**config.mk**
```make
export PLATFORM = asap7
export DESIGN_NAME = alu_arbiter
export DESIGN_NICKNAME = d
export VERILOG_FILES = /design/src/rtl/alu_arbiter.sv
export SDC_FILE = /design/constraint.sdc
export NUM_CORES = 1
export LEC_CHECK = 0
export BUFFER_PORTS_ARGS = -buffer_cell BUFx2_ASAP7_75t_R
export CAP_MARGIN = 20
export CORE_MARGIN = 1
export CORE_UTILIZATION = 25
export CORNER = WC
export DETAILED_ROUTE_END_ITERATION = 16
export GPL_ROUTABILITY_DRIVEN = 0
export PLACE_DENSITY = 0.53
export SLEW_MARGIN = 20
export SYNTH_ARGS = -nofsm -noshare
export SYNTH_HDL_FRONTEND = slang
export SYNTH_SLANG_ARGS = --single-unit
export TNS_END_PERCENT = 30
```
**constraint.sdc**
```tcl
# times in ps, capacitances in fF
create_clock -name clk -period 500 [get_ports clk]
set_input_delay 150 -clock clk [delete_from_list [all_inputs] [get_ports clk]]
set_output_delay 150 -clock clk [all_outputs]
set_load 1 [all_outputs]
```
**src/rtl/alu_arbiter.sv**
```systemverilog
// Round-robin front end that shares one external combinational ALU between two requesters.
// Operands are registered on the way into the ALU and result/flags on the way out.
module alu_arbiter #(
    parameter int W  = 5,
    parameter int FW = 4
) (
    input  logic            clk,
    input  logic            reset,
    input  logic [1:0]      req_valid,
    output logic [1:0]      req_ready,
    input  logic [2*W-1:0]  req_a,
    input  logic [2*W-1:0]  req_b,
    input  logic [3:0]      req_bshift,
    input  logic [1:0]      req_lorr,
    input  logic [5:0]      req_ctrl,
    output logic [W-1:0]    alu_a,
    output logic [W-1:0]    alu_b,
    output logic [1:0]      alu_bshift,
    output logic            alu_lorr,
    output logic [2:0]      alu_ALUControl,
    input  logic [W-1:0]    alu_Result,
    input  logic [FW-1:0]   alu_ALUFlag,
    output logic            rsp_valid,
    input  logic            rsp_ready,
    output logic            rsp_id,
    output logic [W-1:0]    rsp_result,
    output logic [FW-1:0]   rsp_flags,
    output logic            busy
);

    typedef enum logic [1:0] {IDLE, EXEC, HOLD} state_t;

    state_t          state_q;
    logic            last_q;
    logic [W-1:0]    alu_a_q;
    logic [W-1:0]    alu_b_q;
    logic [1:0]      alu_bshift_q;
    logic            alu_lorr_q;
    logic [2:0]      alu_ctrl_q;
    logic            rsp_valid_q;
    logic            rsp_id_q;
    logic [W-1:0]    rsp_result_q;
    logic [FW-1:0]   rsp_flags_q;

    logic            any_vld;
    logic            win_d;
    logic [W-1:0]    sel_a_d;
    logic [W-1:0]    sel_b_d;
    logic [1:0]      sel_bshift_d;
    logic            sel_lorr_d;
    logic [2:0]      sel_ctrl_d;

    // With both valid, the requester that did not win last time goes first.
    always_comb begin
        any_vld      = |req_valid;
        win_d        = req_valid[1] & (~req_valid[0] | ~last_q);
        req_ready    = 2'b00;
        if (state_q == IDLE && any_vld) begin
            req_ready = win_d ? 2'b10 : 2'b01;
        end
        sel_a_d      = win_d ? req_a[2*W-1:W] : req_a[W-1:0];
        sel_b_d      = win_d ? req_b[2*W-1:W] : req_b[W-1:0];
        sel_bshift_d = win_d ? req_bshift[3:2] : req_bshift[1:0];
        sel_lorr_d   = win_d ? req_lorr[1]     : req_lorr[0];
        sel_ctrl_d   = win_d ? req_ctrl[5:3]   : req_ctrl[2:0];
    end

    always_ff @(posedge clk) begin
        if (reset) begin
            state_q      <= IDLE;
            last_q       <= 1'b1;
            alu_a_q      <= '0;
            alu_b_q      <= '0;
            alu_bshift_q <= '0;
            alu_lorr_q   <= 1'b0;
            alu_ctrl_q   <= '0;
            rsp_valid_q  <= 1'b0;
            rsp_id_q     <= 1'b0;
            rsp_result_q <= '0;
            rsp_flags_q  <= '0;
        end else begin
            case (state_q)
                IDLE: begin
                    // Operand stage: alu_* keep the previous command until the next accept.
                    if (any_vld) begin
                        alu_a_q      <= sel_a_d;
                        alu_b_q      <= sel_b_d;
                        alu_bshift_q <= sel_bshift_d;
                        alu_lorr_q   <= sel_lorr_d;
                        alu_ctrl_q   <= sel_ctrl_d;
                        last_q       <= win_d;
                        rsp_id_q     <= win_d;
                        state_q      <= EXEC;
                    end
                end
                EXEC: begin
                    // Result stage: capture what the ALU settled to during this cycle.
                    rsp_result_q <= alu_Result;
                    rsp_flags_q  <= alu_ALUFlag;
                    rsp_valid_q  <= 1'b1;
                    state_q      <= HOLD;
                end
                HOLD: begin
                    if (rsp_ready) begin
                        rsp_valid_q <= 1'b0;
                        state_q     <= IDLE;
                    end
                end
                default: state_q <= IDLE;
            endcase
        end
    end

    assign alu_a          = alu_a_q;
    assign alu_b          = alu_b_q;
    assign alu_bshift     = alu_bshift_q;
    assign alu_lorr       = alu_lorr_q;
    assign alu_ALUControl = alu_ctrl_q;
    assign rsp_valid      = rsp_valid_q;
    assign rsp_id         = rsp_id_q;
    assign rsp_result     = rsp_result_q;
    assign rsp_flags      = rsp_flags_q;
    assign busy           = (state_q != IDLE);

endmodule

```
==> results of run 1 <==
## routing by layer
layer  vias up  track usage (%)
M7           -                0
M6           0                0
M5           0             2.49
M4          44             2.83
M3         112             9.03
M2        1034             11.5
M1         830                -
## critical path: cells and delay by family, from the launching register on
family | cells | cell delay (ps)
flops | 1 | 102
compound gates | 1 | 68
simple gates | 1 | 54
buf+inv | 1 | 35
## worst paths after layout
| check | depth (start not counted) | end | startpoint | slack [ps] |
|---|---|---|---|---|
| max | 3 | req_ready[1] | state_q[0]$_SDFFE_PP0P_ | 16 |
| max reg2reg | 5 | alu_ALUControl[1]$_SDFFE_PP0P_ | state_q[0]$_SDFFE_PP0P_ | 65 |
| min | 2 | rsp_valid$_SDFFE_PP0P_ | reset | 89 |
| min reg2reg | 1 | rsp_valid$_SDFFE_PP0P_ | rsp_valid$_SDFFE_PP0P_ | 97 |
## cell usage in the layout, fill, tap and decap left out, drive strengths merged, types with 2 or more instances in the layout
master | synthesis | final
OA211 | 11 | 11
BUF | 29 | 94
AND4 | 32 | 32
AND3 | 2 | 2
OA21 | 18 | 18
OR3 | 10 | 10
AND2 | 2 | 2
NOR2 | 19 | 19
OA31 | 16 | 16
INV | 32 | 32
DFFHQN | 30 | 30
## area by class of cell
type,count,area share [%]
flip-flops and latches,30,26.4
repair buffers,86,19.2
clock buffers,8,2.15
inverters,32,4.31
well taps,74,6.51
multi-input cells,113,41.4
## synth_stat cells (all sizes together)
master  instances  area share, %
AND4           32             12
INV            32            5.4
DFFHQN         30             33
BUF            29             10
NOR2           19            8.0
OA21           18            6.9
OA31           16             13
OA211          11            4.8
OR3            10            3.3
AND2            2           0.88
AND3            2           0.66
AO21            1           0.33
AOI221          1           0.77
NAND2           1           0.55
## power breakdown
group	internal, mW	switching, mW	leakage, nW
combinational	0.0239	0.0226	295
clock	0.0164	0.0196	10.4
sequential	0.0638	0.00380	83.3
total	0.104	0.0460	388
## metrics by stage
| step | setup WS [ps] | cell area [um2] | std cells |
|---|---|---|---|
| CTS | 12.3 | 33.2 | 343 |
| detailed placement | 45.3 | 32.4 | 335 |
| finish | 16.2 | 33.2 | 343 |
| global placement | 45.6 | 32.4 | 335 |
| global route | 1.85 | 33.2 | 343 |
| floorplan | 42.7 | 26.6 | 204 |
## flip-flops by register name, indices dropped and copies added, names as in the netlist
| signal | flops |
|---|---|
| rsp_valid | 1 |
| state_q | 2 |
| last_q | 1 |
| alu_a | 5 |
| rsp_result | 5 |
| alu_bshift | 2 |
| rsp_flags | 4 |
| alu_ALUControl | 3 |
| alu_b | 5 |
| alu_lorr | 1 |
| rsp_id | 1 |
## cells by family after synthesis
logic type	Yosys count
flops	30
compound gates	47
buf+inv	61
simple gates	66
==> run metrics, run 1 <==
crit path max fanout=19; CTS HTree Levels=2; Tcrit/Tclk final=between 90% and 100%; first-pass GRT wire length=roughly 990 um; Clock Tree Root=BUFx2; Tot GR Track Use=between 5 and 6%; WL M3=approximately 270 um; Slew Limit Fails=0; Fin Hold WS=between 80 and 90 ps; Netlist Area Pre-Place=26.6 um2; grt total ovfl=0; CTS tree=done; synth warn=1; cell leakage power=388 nW; Die X-Extent=about 12 um; die area=around 150 um2; Ports=between 70 and 80; Least-Margin Pin Slew=between 150 and 200 ps; Sink Count=30; Final min period=484 ps; FF+latch count, synth=30; xor and xnor area share after synthesis=0%; layout cell share with drive strength beyond 1=a little under three fifths; final setup fails=0; status=finished clean; Antenna Nets Post-Route=0; Max VDD drop=around 1.2 mV; Fillers=539; Compound-Gate Fraction of Synth Area=between 20% and 30%; Inserted Clock Buffers=5; via count=slightly above 2,000; CP endpoint kind=output port; final WL=644 um; max frequency=2070 MHz; port buffer count=between 70 and 80; clk buf depth=2; Cell Chain, Critical Path=AND2x4 -> OA211x2 -> BUFx2; area share of fa/ha/maj cells after synthesis=0%; Seq. cell area=8.76 um2; nets=between 300 and 400; footprint of the multi-input gates=13.7 um2; max layer used=M5; Initial DRC Count=45; Residual DRC=0; Worst-path clk slew=roughly 46 ps; largest family of logic cells by synthesized area=compound AO/OA/AOI/OAI gates; Final Util=around a third; Seq/Total Area, Yosys=32.9%; Yosys cell types=20; WP data required=~350 ps; Setup Total Neg Slack=0 ps; max_cap viols=0; die height=12.3 um; Worst path slowest cell=DFFHQNx2; post-route M2 wirelength=between 200 and 300 um; initial core utilization=approximately a quarter; CP Class=reg -> out; syn_area_per_cell=between 0.1 and 0.15 um2; Slew headroom=between 50% and 60%; M4 WL=just under 70 um; syn_nets=250; Post-CTS Setup Inserts=0; clock skew=about 7.5 ps; Synth Instances=about 200; RSZ-0062 raised after global routing=no; DR pass1 iterations=3; vias per inst=about 5.9; min-delay worst type=in -> reg; Arr. time, crit path=~330 ps; largest net degree at the start of global routing=30; post-DP HPWL=between 400 and 500 um; CP Launch Type=flip-flop; vias in the first global route=~2,000; n_diodes=0; hold_buf cts=0; Final Hold Viols=0; WL/cell=between 1.5 and 2 um; # rows=37; total power=about 0.15 mW; post-synthesis simple-gate area fraction=between 20% and 30%; area growth from synthesis to layout=24.7%; worst skew pair latency=75 ps; Core Area=102 um2; CP peak stage delay=between 100 and 150 ps; Pwr Density=roughly 4500 nW/um2; post-CTS sizing=0
Note: power is estimated with default switching activity, not from simulation.
==> inputs of run 2 (changes only) <==
==> constraint.sdc (replaced) <==
# times in ps, capacitances in fF
create_clock -name clk -period 540 [get_ports clk]
set_input_delay 162 -clock clk [delete_from_list [all_inputs] [get_ports clk]]
set_output_delay 162 -clock clk [all_outputs]
set_load 1 [all_outputs]
==> run metrics, run 2 (synthesized netlist as in run 1, its figures left out) <==
Cell Chain, Critical Path=AND2x4 -> OA211x2 -> BUFx2 (unchanged); clock skew=4.97 ps (was 7.45 ps); # rows=37 (unchanged); final setup fails=0 (unchanged); Ports=76 (unchanged); DR pass1 iterations=2 (was 3); Fillers=492 (was 539); CP peak stage delay=101 ps (was 102 ps); CP Class=reg -> out (unchanged); Post-Layout Cell Count=340 (was 343); dpl cells=333 (was 335); footprint of the multi-input gates=13.7 um2 (unchanged); initial core utilization=25.9% (unchanged); Arr. time, crit path=332 ps (was 334 ps); Final Util=32.0% (was 32.3%); Worst-path clk slew=42 ps (was 46 ps); crit path max fanout=19 (unchanged); layout cell share with drive strength beyond 1=56.4% (was 56.9%); Final Hold Viols=0 (unchanged); worst skew pair latency=72 ps (was 75 ps); WL/cell=1.86 um (was 1.88 um); Max VDD drop=1.03 mV (was 1.19 mV); Buf/Inv on CP=1 (unchanged); cell family with most CP delay=flip-flops (unchanged); CP Launch Type=flip-flop (unchanged); min-delay worst type=reg -> reg (was in -> reg); nets=312 (was 314); most frequent cells in the layout=89 x BUFx2, 32 x AND4x1, 30 x INVx1 (unchanged); Least-Margin Pin Slew=158 ps (about the same); post-CTS sizing=0 (unchanged); max frequency=slightly above 2000 MHz; n_diodes=0 (unchanged); final WL=631 um (was 644 um); post-DP HPWL=475 um (was 492 um); Setup Total Neg Slack=0 ps (unchanged); Residual DRC=0 (unchanged); Worst path slowest cell=DFFHQNx2 (unchanged); Core Area=102 um2 (unchanged); max_cap viols=0 (unchanged); Final min period=slightly below 500 ps; status=finished clean (unchanged); Inserted Clock Buffers=5 (unchanged); CTS tree=done (unchanged); first-pass GRT wire length=963 um (was 988 um); die height=12.3 um (unchanged); Clock Tree Root=BUFx2 (unchanged); Tot GR Track Use=5.07% (was 5.21%); grt total ovfl=0 (unchanged); WP data required=378 ps (was 350 ps); Tcrit/Tclk final=between 90 and 100%; largest net degree at the start of global routing=30 (unchanged); port buffer count=75 (unchanged); Slew Limit Fails=0 (unchanged); Slew headroom=50.5% (was 50.7%); die area=152 um2 (unchanged); Post-CTS Setup Inserts=0 (unchanged); cell leakage power=382 nW (was 388 nW); Die X-Extent=12.3 um (unchanged); CP endpoint kind=output port (unchanged); RSZ-0062 raised after global routing=no (unchanged); via count=2,017 (was 2,020); Seq. cell area=8.76 um2 (unchanged); vias in the first global route=1,978 (was 1,979); Initial DRC Count=59 (was 45); commonest non-fill, non-tap cell in the layout=BUFx2 (unchanged); CTS HTree Levels=2 (unchanged); Antenna Nets Post-Route=0 (unchanged); Pwr Density=4040 nW/um2 (was 4540 nW/um2); clk buf depth=2 (unchanged); hold_buf cts=0 (unchanged); area growth from synthesis to layout=23.2% (was 24.7%); Sink Count=30 (unchanged); vias per inst=5.93 (was 5.89)
[run 2: where the power goes]
group          internal, mW  switching (mW)
sequential           0.0591         0.00391
combinational        0.0219          0.0203
clock                0.0102          0.0166
total                0.0912          0.0408
[run 2: cell type report]
type,count,share of cell area [%]
flip-flops and latches,30,26.7
clock buffers,7,1.56
inverters,32,4.36
multi-input cells,113,41.9
well taps,74,6.58
repair buffers,84,18.9
[run 2: path summary, 6_finish.rpt]
kind                                              start                        endpoint  slack [ps]  cells past startpoint
worst max-delay path            state_q[0]$_SDFFE_PP0P_                    req_ready[1]          46                      3
worst min-delay path             rsp_valid$_SDFFE_PP0P_          rsp_valid$_SDFFE_PP0P_          96                      1
worst max register to register  state_q[0]$_SDFFE_PP0P_  alu_ALUControl[2]$_SDFFE_PP0P_          98                      5
worst min register to register   rsp_valid$_SDFFE_PP0P_          rsp_valid$_SDFFE_PP0P_          96                      1
[run 2: routing by layer]
layer,wire length [um],GRT usage (%)
M7,0,0
M5,40,2.24
M3,269,8.95
M4,72,2.96
M6,0,0
M2,248,11.0
[run 2: stage by stage]
stage | hold slack (ps) | instance area, um2 | total power [mW] | setup slack (ps)
floorplan | 91.2 | 26.6 | 0.0997 | 58.7
global placement | 95.5 | 32.3 | 0.108 | 55.7
detailed placement | 94.4 | 32.3 | 0.108 | 55.8
CTS | 96.4 | 32.8 | 0.134 | 42.2
global route | 100 | 32.8 | 0.138 | 31.7
finish | 96.5 | 32.8 | 0.132 | 46.1
==> inputs of run 3 (changes only) <==
--- a/config.mk
+++ b/config.mk
@@ -5,6 +5,7 @@
 export SDC_FILE = /design/constraint.sdc
 export NUM_CORES = 1
 export LEC_CHECK = 0
+export ABC_AREA = 1
 export BUFFER_PORTS_ARGS = -buffer_cell BUFx2_ASAP7_75t_R
 export CAP_MARGIN = 20
 export CORE_MARGIN = 1
@@ -13,6 +14,7 @@
 export DETAILED_ROUTE_END_ITERATION = 16
 export GPL_ROUTABILITY_DRIVEN = 0
 export PLACE_DENSITY = 0.53
+export SKIP_LAST_GASP = 1
 export SLEW_MARGIN = 20
 export SYNTH_ARGS = -nofsm -noshare
 export SYNTH_HDL_FRONTEND = slang
==> run metrics, run 3 <==
WL/cell=1.46 um (was 1.86 um); Ports=76 (unchanged); Seq/Total Area, Yosys=34.0% (was 32.9%); syn_nets=283 (was 250); internal power=0.0898 mW (was 0.0912 mW); R2R cell count=6 (was 5); syn_area_per_cell=0.109 um2 (was 0.130 um2); Residual DRC=0 (unchanged); Setup Total Neg Slack=0 ps (unchanged); CP Class=in -> out (was reg -> out); grt total ovfl=0 (unchanged); first-pass GRT wire length=915 um (was 963 um); synth warn=1 (unchanged); status=finished clean (unchanged); sw frac=34.0% (was 30.8%); DR pass1 iterations=2 (unchanged); Clock power frac=22.4% (was 20.2%); die height=12.1 um (was 12.3 um); vias per inst=4.96 (was 5.93); clock skew=8.99 ps (was 4.97 ps); Tcrit/Tclk final=90.1% (was 91.5%); Antenna Nets Post-Route=0 (unchanged); n_diodes=0 (unchanged); clk buf depth=2 (unchanged); Register-to-Register Setup Slack=172 ps (was 98 ps); final WL=566 um (was 631 um); CP Launch Type=input port (was flip-flop); vias in the first global route=2,032 (was 1,978); synth cell count leaders=65 x INVx1, 32 x AOI21x1, 30 x DFFHQNx1 (was 32 x AND4x1, 30 x DFFHQNx1, 30 x INVx1); Initial DRC Count=28 (was 59); r2r endpoint=alu_b[4]$_SDFFE_PP0P_ (was alu_ALUControl[2]$_SDFFE_PP0P_); Most used DFF post-synth=DFFHQNx1 (unchanged); Sink Count=30 (unchanged); cell leakage power=361 nW (was 382 nW); final setup fails=0 (unchanged); hold_buf cts=0 (unchanged); crit path max fanout=4 (was 19); Core Area=101 um2 (was 102 um2); commonest non-fill, non-tap cell in the layout=BUFx2 (unchanged); Least-Margin Pin Slew=159 ps (was 158 ps); die area=147 um2 (was 152 um2); largest cells by area after synthesis=DFFHQNx1 34%, AOI21x1 15%, INVx1 11% (was DFFHQNx1 33%, OA31x2 13%, AND4x1 12%); Synth Instances=237 (was 204); min-delay worst type=reg -> reg (unchanged); RSZ-0062 raised after global routing=no (unchanged); Inserted Clock Buffers=5 (unchanged); cell with the most instances after synthesis=INVx1 (was AND4x1); sequential share of power=44.3% (was 47.7%); hold path start=alu_b[1]$_SDFFE_PP0P_ (was rsp_valid$_SDFFE_PP0P_); post-synthesis simple-gate area fraction=22.1% (was 25.7%); Compound-Gate Fraction of Synth Area=26.8% (was 26.0%); biggest area consumer among synthesized cells=DFFHQNx1 (unchanged); Final min period=487 ps (was 494 ps); worst r2r src=state_q[0]$_SDFFE_PP0P_ (unchanged); FF+latch count, synth=30 (unchanged); area share of fa/ha/maj cells after synthesis=0% (unchanged); asr flop ratio synth=0% (unchanged); CP endpoint kind=output port (unchanged); largest family of logic cells by synthesized area=compound AO/OA/AOI/OAI gates (unchanged); Finished Cell Area=33.3 um2 (was 32.8 um2); CTS HTree Levels=2 (unchanged); # rows=37 (unchanged); Worst Hold Path EP=alu_b[1]$_SDFFE_PP0P_ (was rsp_valid$_SDFFE_PP0P_); Post-DP Area=32.7 um2 (was 32.3 um2); port buffer count=75 (unchanged); Max VDD drop=1.22 mV (was 1.03 mV); Fillers=559 (was 492); layout cell share with drive strength beyond 1=32.7% (was 56.4%); post-CTS sizing=0 (unchanged); xor and xnor area share after synthesis=0% (unchanged); max_cap viols=0 (unchanged); Worst-path clk slew=45 ps (was 42 ps); Final Util=33.0% (was 32.0%); post-DP HPWL=445 um (was 475 um); Clock Tree Root=BUFx2 (unchanged); Pwr Density=4100 nW/um2 (was 4040 nW/um2); worst skew pair latency=77 ps (was 72 ps); Slew headroom=50.3% (was 50.5%); WP data required=378 ps (about the same); Logic pwr share=33.2% (was 32.1%); nets=360 (was 312); largest net degree at the start of global routing=17 (was 30); Arr. time, crit path=325 ps (was 332 ps); initial core utilization=25.5% (was 25.9%); area growth from synthesis to layout=29.4% (was 23.2%); Yosys cell types=18 (was 20); Final Hold Viols=0 (unchanged); NetSw=0.0464 mW (was 0.0408 mW); Slew Limit Fails=0 (unchanged); Hold Path Stages=3 (was 1); Die X-Extent=12.1 um (was 12.3 um); via count=1,930 (was 2,017); Netlist Area Pre-Place=25.7 um2 (was 26.6 um2); Tot GR Track Use=4.88% (was 5.07%); most frequent cells in the layout=89 x BUFx2, 65 x INVx1, 32 x AOI21x1 (was 89 x BUFx2, 32 x AND4x1, 30 x INVx1); Synth top area share=34.0% (was 32.9%); max frequency=2050 MHz (was 2020 MHz); Post-CTS Setup Inserts=0 (unchanged); CTS tree=done (unchanged)
==> run 3: cell types whose count changed after synthesis, sizes merged, moves of 11 or more <==
cell | before | now
BUF | 29 | 14
AND4 | 32 | 0
OA31 | 16 | 0
AOI21 | 0 | 32
INV | 32 | 68
NAND2 | 1 | 20
OA21 | 18 | 3
OAI21 | 0 | 17
OA211 | 11 | 0
==> run 3: area by class of cell <==
cell class                 count  area (um2)  area share (%)
tap                           74        2.16            6.48
clock inverter                 2       0.146           0.438
timing repair buffer          84        6.12            18.4
multi-input combinational    125        12.6            37.8
inverter                      68        3.05            9.15
sequential                    30        8.75            26.3
clock buffer                   6       0.481            1.45
==> run 3: how the worst max path moves through the flow <==
stage	from	to	slack (ps)	cells after the start
2_1_floorplan	req_valid[1]	req_ready[0]	33	5
3_3_place_gp	req_valid[0]	req_ready[1]	54	7
3_5_place_dp	req_valid[0]	req_ready[1]	51	7
4_1_cts	req_valid[0]	req_ready[1]	51	7
5_1_grt	req_valid[0]	req_ready[1]	42	7
6_report	req_valid[0]	req_ready[1]	53	7
==> run 3: worst max-delay path, stage by stage <==
cell     delay (ps)
BUFx2            27
INVx1            16
OAI21x1          31
INVx2            22
NAND2x2          22
INVx2            14
BUFx2            30
==> run 3: stage by stage <==
| stage | worst slack [ps] | cells | power, mW | hold slack (ps) |
|---|---|---|---|---|
| 6_report | 53.2 | 389 | 0.137 | 102 |
| 5_1_grt | 42.0 | 389 | 0.143 | 108 |
| 4_1_cts | 50.9 | 389 | 0.139 | 104 |
| 2_1_floorplan | 33.2 | 237 | 0.0969 | 105 |
| 3_3_place_gp | 54.2 | 381 | 0.109 | 103 |
| 3_5_place_dp | 50.8 | 381 | 0.109 | 103 |
==> run 3: per-layer routing <==
metal	GRT usage, %	wire length (um)
M2	10.3	229
M3	8.93	248
M4	2.77	54
M5	2.14	34
M6	0	0
M7	0	0
==> run 3: kinds of logic after synthesis <==
logic type | after synthesis
buffers and inverters | 82
AO/OA/AOI/OAI | 62
AND/OR/NAND/NOR | 63
flip-flops | 30
==> run 3: power by group through the flow <==
stage	clock, mW	sequential [mW]	combinational (mW)
after global placement	0	0.0628	0.0460
after CTS	0.0318	0.0606	0.0463
final	0.0306	0.0605	0.0454
after floorplan	0	0.0628	0.0341
after detailed placement	0	0.0628	0.0462
after global routing	0.0334	0.0608	0.0486
